--- src/rtl/glyph_pkg.sv ---
// rtl/glyph_pkg.sv - shared glyph geometry, stage-1 record and bit-index helper
package glyph_pkg;

   localparam int GLYPH_W    = 3;
   localparam int GLYPH_H    = 5;
   localparam int GLYPH_BITS = 15;

   // Where a pixel falls horizontally within the two-digit strip
   typedef enum logic [1:0] {
      REGION_OUT   = 2'd0,
      REGION_LEFT  = 2'd1,
      REGION_GAP   = 2'd2,
      REGION_RIGHT = 2'd3
   } region_t;

   // Decoded pixel carried from the coordinate stage to the bitmap stage
   typedef struct packed {
      logic    valid;
      region_t region;
      logic [1:0] col;
      logic [2:0] row;
   } stage1_t;

   // Row r occupies bits [14-3r : 12-3r]; column c is the c-th bit up from the row's low end
   function automatic logic [3:0] glyph_bit(input logic [2:0] row, input logic [1:0] col);
      return 4'(12 - 3 * int'(row) + int'(col));
   endfunction

endpackage

--- src/rtl/blink_timer.sv ---
// rtl/blink_timer.sv - frame-counted blink phase with pre-update visibility flag
module blink_timer #(
   parameter int BLINK_FRAMES = 30
) (
   input  logic clk,
   input  logic reset,
   input  logic frame_start,
   input  logic blink_en,
   output logic vis
);

   localparam int CW = (BLINK_FRAMES > 1) ? $clog2(BLINK_FRAMES) : 1;
   localparam logic [CW-1:0] CNT_LAST = CW'(BLINK_FRAMES - 1);

   logic [CW-1:0] cnt;
   logic          ph;

   // Visibility is taken from the phase before this frame's update is applied
   assign vis = blink_en ? ~ph : 1'b1;

   // Count frames while blinking; hold the counter cleared while blinking is off
   always_ff @(posedge clk) begin
      if (reset) begin
         cnt <= '0;
         ph  <= 1'b0;
      end else if (!blink_en) begin
         cnt <= '0;
         ph  <= 1'b0;
      end else if (frame_start) begin
         if (cnt == CNT_LAST) begin
            cnt <= '0;
            ph  <= ~ph;
         end else begin
            cnt <= cnt + 1'b1;
         end
      end
   end

endmodule

--- src/rtl/hex_glyph_render.sv ---
// rtl/hex_glyph_render.sv - two-digit 3x5 hex glyph rasteriser with frame shadowing and blink
module hex_glyph_render
   import glyph_pkg::*;
#(
   parameter int SCALE        = 3,
   parameter int ORIGIN_X     = 0,
   parameter int ORIGIN_Y     = 0,
   parameter int GAP          = 1,
   parameter int BLINK_FRAMES = 30,
   parameter int COORD_W      = 10
) (
   input  logic                  clk,
   input  logic                  reset,
   input  logic                  frame_start,
   input  logic [GLYPH_BITS-1:0] letter_left,
   input  logic [GLYPH_BITS-1:0] letter_right,
   input  logic                  blink_en,
   input  logic                  pix_valid,
   input  logic [COORD_W-1:0]    pix_x,
   input  logic [COORD_W-1:0]    pix_y,
   output logic                  pix_out_valid,
   output logic                  pix_on
);

   // One extra bit so the origin subtraction and comparisons never wrap
   localparam int AW = COORD_W + 1;
   localparam logic [AW-1:0] OX          = AW'(ORIGIN_X);
   localparam logic [AW-1:0] OY          = AW'(ORIGIN_Y);
   localparam logic [AW-1:0] CY_MAX      = AW'(GLYPH_H - 1);
   localparam logic [AW-1:0] LEFT_MAX    = AW'(GLYPH_W - 1);
   localparam logic [AW-1:0] RIGHT_START = AW'(GLYPH_W + GAP);
   localparam logic [AW-1:0] CX_MAX      = AW'(2 * GLYPH_W - 1 + GAP);

   logic [AW-1:0]         px, py, dx, dy, cx, cy;
   logic [1:0]            rcol;
   stage1_t               s1_next, s1;
   logic [GLYPH_BITS-1:0] sh_left, sh_right, sel_bitmap;
   logic                  sh_vis, vis, glyph_lit;

   blink_timer #(
      .BLINK_FRAMES(BLINK_FRAMES)
   ) u_blink (
      .clk        (clk),
      .reset      (reset),
      .frame_start(frame_start),
      .blink_en   (blink_en),
      .vis        (vis)
   );

   // Map screen coordinates to a glyph cell and classify it
   always_comb begin
      px      = {1'b0, pix_x};
      py      = {1'b0, pix_y};
      dx      = px - OX;
      dy      = py - OY;
      cx      = dx >> SCALE;
      cy      = dy >> SCALE;
      rcol    = 2'(cx - RIGHT_START);
      s1_next = '0;
      s1_next.valid = pix_valid;
      if (px < OX || py < OY || cy > CY_MAX || cx > CX_MAX) begin
         s1_next.region = REGION_OUT;
      end else if (cx <= LEFT_MAX) begin
         s1_next.region = REGION_LEFT;
         s1_next.col    = cx[1:0];
         s1_next.row    = cy[2:0];
      end else if (cx < RIGHT_START) begin
         s1_next.region = REGION_GAP;
      end else begin
         s1_next.region = REGION_RIGHT;
         s1_next.col    = rcol;
         s1_next.row    = cy[2:0];
      end
   end

   // Stage 1: register the decoded pixel
   always_ff @(posedge clk) begin
      if (reset) begin
         s1 <= '0;
      end else begin
         s1 <= s1_next;
      end
   end

   // Frame shadows: bitmaps and visibility only change at frame_start
   always_ff @(posedge clk) begin
      if (reset) begin
         sh_left  <= '0;
         sh_right <= '0;
         sh_vis   <= 1'b1;
      end else if (frame_start) begin
         sh_left  <= letter_left;
         sh_right <= letter_right;
         sh_vis   <= vis;
      end
   end

   // Pick the digit bitmap and the addressed bit; row/col are zero outside a digit
   always_comb begin
      sel_bitmap = (s1.region == REGION_RIGHT) ? sh_right : sh_left;
      glyph_lit  = sel_bitmap[glyph_bit(s1.row, s1.col)];
   end

   // Stage 2: register the pixel result, blank whenever the output is not valid
   always_ff @(posedge clk) begin
      if (reset) begin
         pix_out_valid <= 1'b0;
         pix_on        <= 1'b0;
      end else begin
         pix_out_valid <= s1.valid;
         pix_on        <= s1.valid && sh_vis && glyph_lit &&
                          (s1.region == REGION_LEFT || s1.region == REGION_RIGHT);
      end
   end

endmodule

--- config.mk ---
export PLATFORM = asap7
export DESIGN_NAME = hex_glyph_render
export DESIGN_NICKNAME = d
export VERILOG_FILES = /design/src/rtl/glyph_pkg.sv /design/src/rtl/blink_timer.sv /design/src/rtl/hex_glyph_render.sv
export SDC_FILE = /design/constraint.sdc
export NUM_CORES = 1
export LEC_CHECK = 0
export ABC_CLOCK_PERIOD_IN_PS = 470
export BUFFER_PORTS_ARGS = -buffer_cell BUFx3_ASAP7_75t_R
export CAP_MARGIN = 30
export CORE_ASPECT_RATIO = 0.7
export CORE_MARGIN = 1
export CORE_UTILIZATION = 38
export CORNER = TC
export DETAILED_ROUTE_END_ITERATION = 10
export GPL_ROUTABILITY_DRIVEN = 0
export REMOVE_ABC_BUFFERS = 1
export SETUP_SLACK_MARGIN = 15.0
export SYNTH_ARGS = -nofsm -noshare
export SYNTH_HDL_FRONTEND = slang
export SYNTH_SLANG_ARGS = --single-unit
export TNS_END_PERCENT = 10
--- constraint.sdc ---
# times in ps, capacitances in fF
create_clock -name clk -period 470 [get_ports clk]
set_clock_uncertainty 5 [all_clocks]
set_input_delay 47 -clock clk [delete_from_list [all_inputs] [get_ports clk]]
set_output_delay 47 -clock clk [all_outputs]
set_load 5 [all_outputs]
# Word level (Yosys, flattened, before mapping)
# Index checks and enable logic that the tools add are counted.
# classes
n_div	0
order_cmp	5
mux	8
addsub	4
n_mul	1
n_shift	0
n_eq_ne	3
n_reduce_logical	9
n_bitwise	2
# ops
op	count
2-to-1 mux 15 bit	1
> comparator 7 x 3 -> 1 bit, second input constant	2
2-to-1 mux 5 bit	2
less-or-equal comparator 7 x 2 -> 1 bit, second input constant	1
less-than comparator 7 x 3 -> 1 bit, second input constant	1
2-to-1 mux 6 bit	1
adder 5 x 1 -> 5 bit, second input constant	1
equality test 5 bit, second input constant	1
less-than comparator 4 x 5 -> 1 bit, second input constant	1
adder 4 x 3 -> 4 bit	1
binary-select mux 1 bit (select 4 bit)	1
multiplier 2 x 3 -> 4 bit, first input constant	1
OR reduction 2 bit	2
subtractor 4 bit, first input constant	1
logical AND 1 bit	3
2-to-1 mux 1 bit	3
OR reduction 3 bit	1
equality test 2 x 1 -> 1 bit, second input constant	1
equality test 2 bit, second input constant	1
logical OR 1 bit	2
NOT 1 bit	2
AND reduction 2 bit	1
subtractor 2 x 1 -> 2 bit, second input constant	1
# totals
rom_bits	0
word_cells	44
ram_bits	0
mem_count	0
latch_bits	0
reg_bits	47

# Longest topological paths before layout
# Gate-level depths: netlist of run 1.
# logic_depth
word_depth	7
mapped_depth	10
mapped_depth_nobuf	9

# Modules after synthesis
# A second synthesis of run 1 with hierarchy kept.
# unflattened
cells_unflattened	253
area_unflattened_um2	34.073
# by_module_without_submodules
module	instances	cells_per_inst	seq_area_each_um2	area_per_inst_um2
hex_glyph_render	1	215	11.956	29.087
blink_timer	1	38	1.750	4.986

# Worst setup path before layout of run 1
# No wires, ideal clock.
# synth_path
path_kind	register to register
start	register s1[0] (netlist bit)
end	register pix_on
stages_incl_launch_ff	11
setup_ps	21.4
synth_period_minus_slack_ps	331.8
t_arrival_ps	305.5
n_path_buf	1
required_ps	443.6
path_slack_ps	138.2
path_cell_list	DFFHQNx1 BUFx6f INVx1 AND2x2 FAx1 XNOR2x2 NAND3x1 AO21x1 AOI211x1 OR4x1 OAI22x1
# synth_via
elab_chain_len	7
# synth_lines
item	line_no	source
start: declaration	hex_glyph_render.sv:36	stage1_t s1_next, s1;
start signal: assignment	hex_glyph_render.sv:81	s1 <= s1_next;
multiplier 2 x 3 -> 4 bit	glyph_pkg.sv:26	return 4'(12 - 3 * int'(row) + int'(col));
subtractor 4 bit	glyph_pkg.sv:26	
adder 4 x 3 -> 4 bit	glyph_pkg.sv:26	
binary-select mux 1 bit (select 4 bit)	hex_glyph_render.sv:101	glyph_lit = sel_bitmap[glyph_bit(s1.row, s1.col)];
2-to-1 mux 1 bit (implied by the code)	hex_glyph_render.sv:101	
logical AND 1 bit (2 in a row)	hex_glyph_render.sv:111	pix_on <= s1.valid && sh_vis && glyph_lit &&
end signal: assignment	hex_glyph_render.sv:111	
end: declaration	hex_glyph_render.sv:22	output logic pix_on
# Every way passes these cells. The select of a mux whose other input is x is not followed.
# A chain may end at the register's enable or synchronous reset.

# Worst setup path after layout of run 1
# Same ends and word-level chain as after synthesis.

==> impl_metrics.toml, run 1 <==
[routing]
ant_nets = 0
avgRoutedWirePerCell_um = 1.710
drc = 0
drtIter0Drc = 24
drt_first_pass_iters = 2
vias = 2167
routed_wl_um = 583
viasPerCell = 6.355

[hold_path]
hold_class = "in2reg"

[global_route]
grt_pass1_wl_um = 955
gr-total-overflow = 0
grt_pass1_vias = 2163
track_usage = 0.05764
grt_start_max_net_pins = 63

[finish]
final_common_cell = "BUFx3"
fin_area_sq_um = 38.48
final_util = 0.4620
area_growth_pct = 18.13
finalNonFillerCells = 341
post_route_cells_drive_above_1_share = 0.4877
antenna_cells = 0
nFillCells = 463
layout_common_cells = "51 x BUFx3, 47 x DFFHQNx1, 35 x NAND2x1"
fin_nets = 340

[placement]
dp_cells = 330
dpl.hpwl_um = 416.6
placedInstanceArea_sq_um = 37.35
portBuffers = 50
place_ws_ps = 93.81

[synth]
yosys.area.top_type = "DFFHQNx1"
synth-async-reset-ratio = 0
synth_cells = 238
synth_seq_cells = 47
synth_cell_types = 29
yosysSeqAreaShare = 0.4208
ys.flop_type = "DFFHQNx1"
synth.area.top_cells = "DFFHQNx1 42%, OA211x2 12%, NAND2x1 9.4%, AND2x2 6.2%, AO21x1 2.7%"
synth_area_per_cell_sq_um = 0.1369
yosys_warnings = 1
synth_area_sq_um = 32.57
yosysTopAreaCellShare = 0.4208

[sta]
hold_ws_ps = 2.911
period_share = 0.7934
rsz0062_at_grt = "no"
slew_viol_final = 0
post-route-min-period_ps = 372.9
max_freq_ghz = 2.682
setup_tns_ps = 0
finalSetupViolCount = 0
tightestPinTransition_ps = 211.3
slew_headroom = 0.3397
fin_ws_ps = 97.09
finalHoldViolations = 0

[cts]
clk_pin_slew_ps = 24
htree_levels = 2
cts_sinks = 47
cts_made_buffers = 5
cts_buffer_depth = 2
insertion_delay_ps = 58
cts-root-buf = "BUFx4"
cts_tree = "done"

[power]
power_density_nw_per_um2 = 5981
power_uw = 230.1
leakagePower_nw = 33.99
vdd_drop_max_uv = 2327

[die]
dieArea_sq_um = 127.3
io_pins = 57
row_count = 28
chipHeight_um = 9.745
core-area_sq_um = 83.28
start_util = 0.3911
die_w_um = 13.07

[worst_setup_path]
critPathMaxStageDelay_ps = 92
crit_path_max_fanout = 7
critical_path.top_delay_family = "adder cells"
crit_arrival_ps = 413
crit_chain = "XOR2x2, FAx1, INVx1, AO21x1, AOI211x1, OR4x1, OAI22x1"
crit_path_end_kind = "flop"
crit_type = "reg2reg"
cp-start-kind = "flop"
critPathSlowestCell = "FAx1"
cp_data_required_time_ps = 510
crit_buf_inv = 1

[run_status]
status = "complete, no violations"

[job]
maxCapViolCount = 0
flip-flops by register name, indices dropped and copies added, names as in the netlist:
name	flops
sh_left	15
sh_right	15
s1	8
u_blink.cnt	5
pix_on	1
pix_out_valid	1
sh_vis	1
u_blink.ph	1
power by group:
group	switching (mW)	internal, mW
sequential	0.00386	0.123
combinational	0.0116	0.0207
clock	0.0379	0.0330
total	0.0533	0.177
worst reg2reg max path: cells and delay by family, from the launching register on:
family,cells,stage delay (ps)
adders and majority gates,1,93
DFF,1,84
AOI/OAI and AO/OA,3,54
xor gates and xnor gates,1,48
and+or+nand+nor,1,43
buffers and inverters,1,37
cell type report:
type,instances,area [sq um],area share
Sequential cell,47,13.71,0.3562
Clock buffer,7,0.8311,0.02160
Tap cell,56,1.633,0.04244
Clock inverter,1,0.07290,0.001895
Timing Repair Buffer,54,4.680,0.1216
Multi-Input combinational cell,163,16.97,0.4411
Inverter,13,0.5832,0.01516
per-layer routing:
metal | vias up | routed length, um | track usage
M7 | - | 0 | 0
M6 | 0 | 0 | 0
M5 | 0 | 22 | 0.02028
M4 | 17 | 60 | 0.02943
M3 | 79 | 219 | 0.08941
M2 | 1152 | 280 | 0.1477
M1 | 919 | - | -
cell usage after synthesis (all sizes together) (6+ instances only):
cell    instances
DFFHQN         47
NAND2          35
OA211          33
AND2           23
BUF            15
INV            13
AO21           10
OA21            8
OR4             8
AND3            6
OR3             6
final timing paths:
kind	start	slack [ps]	to	cells after the start
worst max-delay path	s1[0]	97	pix_on	7
worst min-delay path	pix_y[4]	3	s1[1]	2
worst max register to register	s1[0]	97	pix_on	7
worst min register to register	s1[7]	51	pix_out_valid	1
cell families (layout without fill, tap and decap cells):
kind of cell             Yosys count  in the layout  synth area share
AND/OR/NAND/NOR                   93             93            0.2619
XOR/XNOR                           7              7           0.03491
adder cells (fa/ha/maj)            2              2           0.01030
buffers and inverters             28             75           0.05819
AO/OA/AOI/OAI                     61             61            0.2140
flip-flops                        47             47            0.4208
what timing repair did:
action	4_1_cts	5_1_grt
setup buffers	0	0
hold endpoints to repair	4	0
gates resized for setup	0	0
hold buffers	3	0
No activity file was read; power rests on OpenSTA's default activity.
==> run 2: changes to the inputs <==
--- a/config.mk
+++ b/config.mk
@@ -5,7 +5,7 @@
 export SDC_FILE = /design/constraint.sdc
 export NUM_CORES = 1
 export LEC_CHECK = 0
-export ABC_CLOCK_PERIOD_IN_PS = 470
+export ABC_CLOCK_PERIOD_IN_PS = 350
 export BUFFER_PORTS_ARGS = -buffer_cell BUFx3_ASAP7_75t_R
 export CAP_MARGIN = 30
 export CORE_ASPECT_RATIO = 0.7
==> constraint.sdc (replaced) <==
# times in ps, capacitances in fF
create_clock -name clk -period 350 [get_ports clk]
set_clock_uncertainty 5 [all_clocks]
set_input_delay 35 -clock clk [delete_from_list [all_inputs] [get_ports clk]]
set_output_delay 35 -clock clk [all_outputs]
set_load 5 [all_outputs]
==> run 2 against run 1 <==
Combinational power increased by 55%; cell count increased by 13%; hold slack improved by 1.9 ps; clock power increased by 25%; register-to-register slack got worse by 69 ps; maximum frequency increased by 16%; cell area increased by 8.6%; via count increased by 10%; sequential cell count unchanged; global-route usage increased by 0.28 points; non-clock buffer count increased by 44; critical path depth increased by 1.
==> impl_metrics.toml, run 2 (synthesis results as in run 1) <==
[global_route]
track_usage = 0.06044
gr-total-overflow = 0
top_usage_layer = "M2"
grt_pass1_wl_um = 982
m3_usage = 0.09728
grt_use_m4 = 0.03231
grtUsagem2 = 0.1478
grt_start_max_net_pins = 63
grt_pass1_vias = 2286

[die]
chipHeight_um = 9.745
die_w_um = 13.07
io_pins = 57
row_count = 28
start_util = 0.3911
core-area_sq_um = 83.28
dieArea_sq_um = 127.3

[worst_setup_path]
crit_path_end_kind = "flop"
crit_type = "reg2reg"
critPathLaunch = "s1[0]"
rrSetupSlack_ps = 28
rr_endpoint = "pix_on"
crit_chain = "XOR2x2, FAx1, XNOR2x2, NAND3x1, AO21x1, AOI211x1, OR4x1, OAI22x1"
worstRegToRegCells = 8
crit_path_max_fanout = 5
critPathMaxStageDelay_ps = 62
worstSetupEndpoint = "pix_on"
cp_data_required_time_ps = 392
critPathSlowestCell = "DFFHQNx1"
crit_arrival_ps = 364
cp-start-kind = "flop"
r2r_start = "s1[0]"

[cts]
cts-root-buf = "BUFx4"
insertion_delay_ps = 58
cts-resized-gates = 0
cts_made_buffers = 5
cts_tree = "done"
cts_buffer_depth = 2
htree_levels = 2
clk_pin_slew_ps = 24
cts_sinks = 47

[placement]
portBuffers = 50
place_ws_ps = 5.224
dpl.hpwl_um = 427.2

[power]
power_density_nw_per_um2 = 7407
leakagePower_nw = 38.15
vdd_drop_max_uv = 2934
power_uw = 309.5

[sta]
rsz0062_at_grt = "no"
period_share = 0.9200
slew_headroom = 0.3948
post-route-min-period_ps = 322.0
tightestPinTransition_ps = 193.7
finalHoldViolations = 0
finalSetupViolCount = 0
hold_ws_ps = 4.832
slew_viol_final = 0
max_freq_ghz = 3.106
fin_ws_ps = 27.99

[finish]
regArea_sq_um = 13.71
antenna_cells = 0
fin_nets = 384
area_growth_pct = 28.29
final_common_cell = "BUFx3"
multi_input_area_sq_um = 16.97
nFillCells = 428
layout_common_cells = "59 x BUFx3, 47 x DFFHQNx1, 39 x BUFx2"
reg_top3 = "sh_left x15, sh_right x15, s1 x8"
final_util = 0.5018
post_route_cells_drive_above_1_share = 0.5562

[hold_path]
hold_path.startpoint = "pix_y[8]"
hold_class = "in2reg"

[routing]
viasPerCell = 6.192
drc = 0
avgRoutedWirePerCell_um = 1.577
drt_first_pass_iters = 3
drtIter0Drc = 42
ant_nets = 0
vias = 2384
routed_wl_um = 607

[run_status]
status = "complete, no violations"

[job]
maxCapViolCount = 0
-- run 2: worst min path at each step --
stage / endpoint / slack [ps] / cells past startpoint
floorplan: pix_out_valid / 29 / 1
global placement: pix_out_valid / 48 / 2
detailed placement: pix_out_valid / 48 / 2
CTS: u_blink.ph / 3 / 3
global route: u_blink.ph / 1 / 3
finish: s1[5] / 5 / 3
-- run 2: metrics by stage --
step	cells	cell area, sq um	setup TNS [ps]
2_1_floorplan	223	31.24	-305.1
3_3_place_gp	337	37.97	0
3_5_place_dp	337	37.97	0
4_1_cts	385	41.79	0
5_1_grt	385	41.79	0
6_report	385	41.79	0
-- run 2: routing by layer --
metal,share of wire,wire length [um]
M6,0,0
M4,0.094,57
M3,0.41,247
M2,0.46,278
M7,0,0
M5,0.038,23
-- run 2: critical path, delay by kind of cell (launching register included) --
kind	cells	cell delay (ps)
adder cells (fa/ha/maj)	1	32
AND/OR/NAND/NOR	2	75
AO/OA/AOI/OAI	3	56
XOR/XNOR	2	81
flip-flops	1	62
-- run 2: repair_timing --
item,4_1_cts,5_1_grt
setup endpoints to repair,1,0
setup buffers,2,0
endpoints found under the hold margin,38,0
hold buffers,38,0
-- run 2: layout make-up --
type	count	area share
multi-input combinational	163	0.4061
sequential	47	0.3280
timing repair buffer	98	0.1933
tap	56	0.03908
clock buffer	8	0.01954
inverter	13	0.01396
-- run 2: report_power, final --
part	total, mW	internal [mW]	switching [mW]
Sequential	0.171	0.165	0.00521
Combinational	0.0502	0.0327	0.0175
Clock	0.0887	0.0392	0.0496
Total	0.310	0.237	0.0723
==> run 3: changes to the inputs <==
--- a/config.mk
+++ b/config.mk
@@ -15,7 +15,7 @@
 export DETAILED_ROUTE_END_ITERATION = 10
 export GPL_ROUTABILITY_DRIVEN = 0
 export REMOVE_ABC_BUFFERS = 1
-export SETUP_SLACK_MARGIN = 15.0
+export SETUP_SLACK_MARGIN = 50.0
 export SYNTH_ARGS = -nofsm -noshare
 export SYNTH_HDL_FRONTEND = slang
 export SYNTH_SLANG_ARGS = --single-unit
==> run 3 against run 2 <==
Clock power about the same; clock-buffer cell count unchanged; sequential share of layout area decreased by 0.25 points; hold slack about the same; sequential power about the same; maximum frequency rose by 3.5%; sequential cell count stayed put; via count is 1.1% higher; routed wire length grew 0.99%; worst setup slack gained 11 ps; first-iteration DRC count increased by 29%; register-to-register slack improved by 11 ps.
==> impl_metrics.toml, run 3 (synthesis results as in run 1) <==
[sta]
setup_tns_ps = 0
rsz0062_at_grt = "yes"
finalSetupViolCount = 0
tightestPinTransition_ps = 190.1
max_freq_ghz = 3.214
slew_headroom = 0.4059
post-route-min-period_ps = 311.1
finalHoldViolations = 0
slew_viol_final = 0
period_share = 0.8889

[global_route]
grt_start_max_net_pins = 63
gr-total-overflow = 0
grt_pass1_wl_um = 990
track_usage = 0.06077
grt_use_m4 = 0.03231
m3_usage = 0.09919
top_usage_layer = "M2"
grtUsagem2 = 0.1472
grt_pass1_vias = 2306

[finish]
multi_input_area_sq_um = 17.12
reg_top3 = "sh_left x15, sh_right x15, s1 x8"
nFillCells = 431
area_growth_pct = 29.27
antenna_cells = 0
final_util = 0.5056
fin_nets = 386
post_route_cells_drive_above_1_share = 0.5650
finalNonFillerCells = 387
layout_common_cells = "61 x BUFx3, 47 x DFFHQNx1, 39 x BUFx2"
final_common_cell = "BUFx3"
regArea_sq_um = 13.71

[power]
intPower_uw = 237.2
clkPwrFrac = 0.287
switchingPower_uw = 72.27
vdd_drop_max_uv = 2931
leakagePower_nw = 38.78
power.share.combinational = 0.162
power_density_nw_per_um2 = 7351
swShare = 0.2335
power_uw = 309.5
power_frac_seq = 0.551

[routing]
avgRoutedWirePerCell_um = 1.584
ant_nets = 0
viasPerCell = 6.227
vias = 2410
drc = 0
drtIter0Drc = 54
drt_first_pass_iters = 3
routed_wl_um = 613

[die]
io_pins = 57
row_count = 28
chipHeight_um = 9.745
core-area_sq_um = 83.28
start_util = 0.3911
die_w_um = 13.07
dieArea_sq_um = 127.3

[cts]
cts_made_buffers = 5
cts-root-buf = "BUFx4"
cts_tree = "done"
insertion_delay_ps = 58
htree_levels = 2
cts_sinks = 47
clk_pin_slew_ps = 26
cts_buffer_depth = 2

[run_status]
status = "complete, no violations"

[worst_setup_path]
cp-start-kind = "flop"
cp_data_required_time_ps = 392
crit_path_max_fanout = 5
crit_type = "reg2reg"
crit_arrival_ps = 353
crit_path_end_kind = "flop"

[placement]
dpl.hpwl_um = 427.2
dp_cells = 337
portBuffers = 50

[hold_path]
hold_class = "in2reg"

[job]
maxCapViolCount = 0
run 3: changes by cell type in the layout (fill, tap and decap cells not counted), sizes merged:
cell,change
BUF,+2
run 3: repair_timing:
item                       CTS  global route
setup endpoints to repair    1             1
pin swaps                    6             4
setup buffers                4             0
resized for setup            2             0
hold buffers                38             0
hold endpoints to repair    38             0
gates cloned                 0             0
run 3: worst max-delay path, stage by stage, from the launching register on:
cell      delay [ps]
DFFHQNx1          63
INVx1             12
AND2x2            24
FAx1              31
XNOR2x2           49
NAND3x2           19
AO21x1            27
AOI211x1          12
OR4x1             44
OAI22x1           14
run 3: per-stage QoR:
| stage | setup WS (ps) | hold WS, ps | instance area (sq um) |
|---|---|---|---|
| final | 38.88 | 4.810 | 42.11 |
| after floorplan | -63.95 | 28.78 | 31.24 |
| after global routing | 28.16 | 1.029 | 42.11 |
| after detailed placement | 5.224 | 48.21 | 37.97 |
| after CTS | 35.92 | 2.971 | 42.11 |
| after global placement | 10.59 | 48.25 | 37.97 |
run 3: metal layers:
layer / routed length, um / share of wire / vias up
M6: 0 / 0 / 0
M7: 0 / 0 / -
M4: 58 / 0.095 / 23
M5: 23 / 0.038 / 0
M2: 279 / 0.46 / 1281
M3: 251 / 0.41 / 95
M1: - / - / 1011
run 3: worst paths after layout:
| path | startpoint | to | slack [ps] | cells after the start |
|---|---|---|---|---|
| worst max-delay path | s1[0] | pix_on | 39 | 9 |
| worst max register to register | s1[0] | pix_on | 39 | 9 |
| worst min register to register | s1[7] | pix_out_valid | 54 | 1 |
| worst min-delay path | blink_en | u_blink.ph | 5 | 3 |
run 3: area by class of cell:
class	instances	share of cell area
flip-flops and latches	47	0.3255
inverters	13	0.01385
clock buffers	8	0.01939
well taps	56	0.03878
multi-input cells	163	0.4065
repair buffers	100	0.1960
run 3: power groups by stage:
stage	Clock (mW)	Combinational [mW]	Sequential (mW)
6_report	0.0887	0.0502	0.171
3_3_place_gp	0	0.0428	0.177
4_1_cts	0.0906	0.0505	0.171
5_1_grt	0.0951	0.0527	0.171
3_5_place_dp	0	0.0429	0.177
2_1_floorplan	0	0.0279	0.176
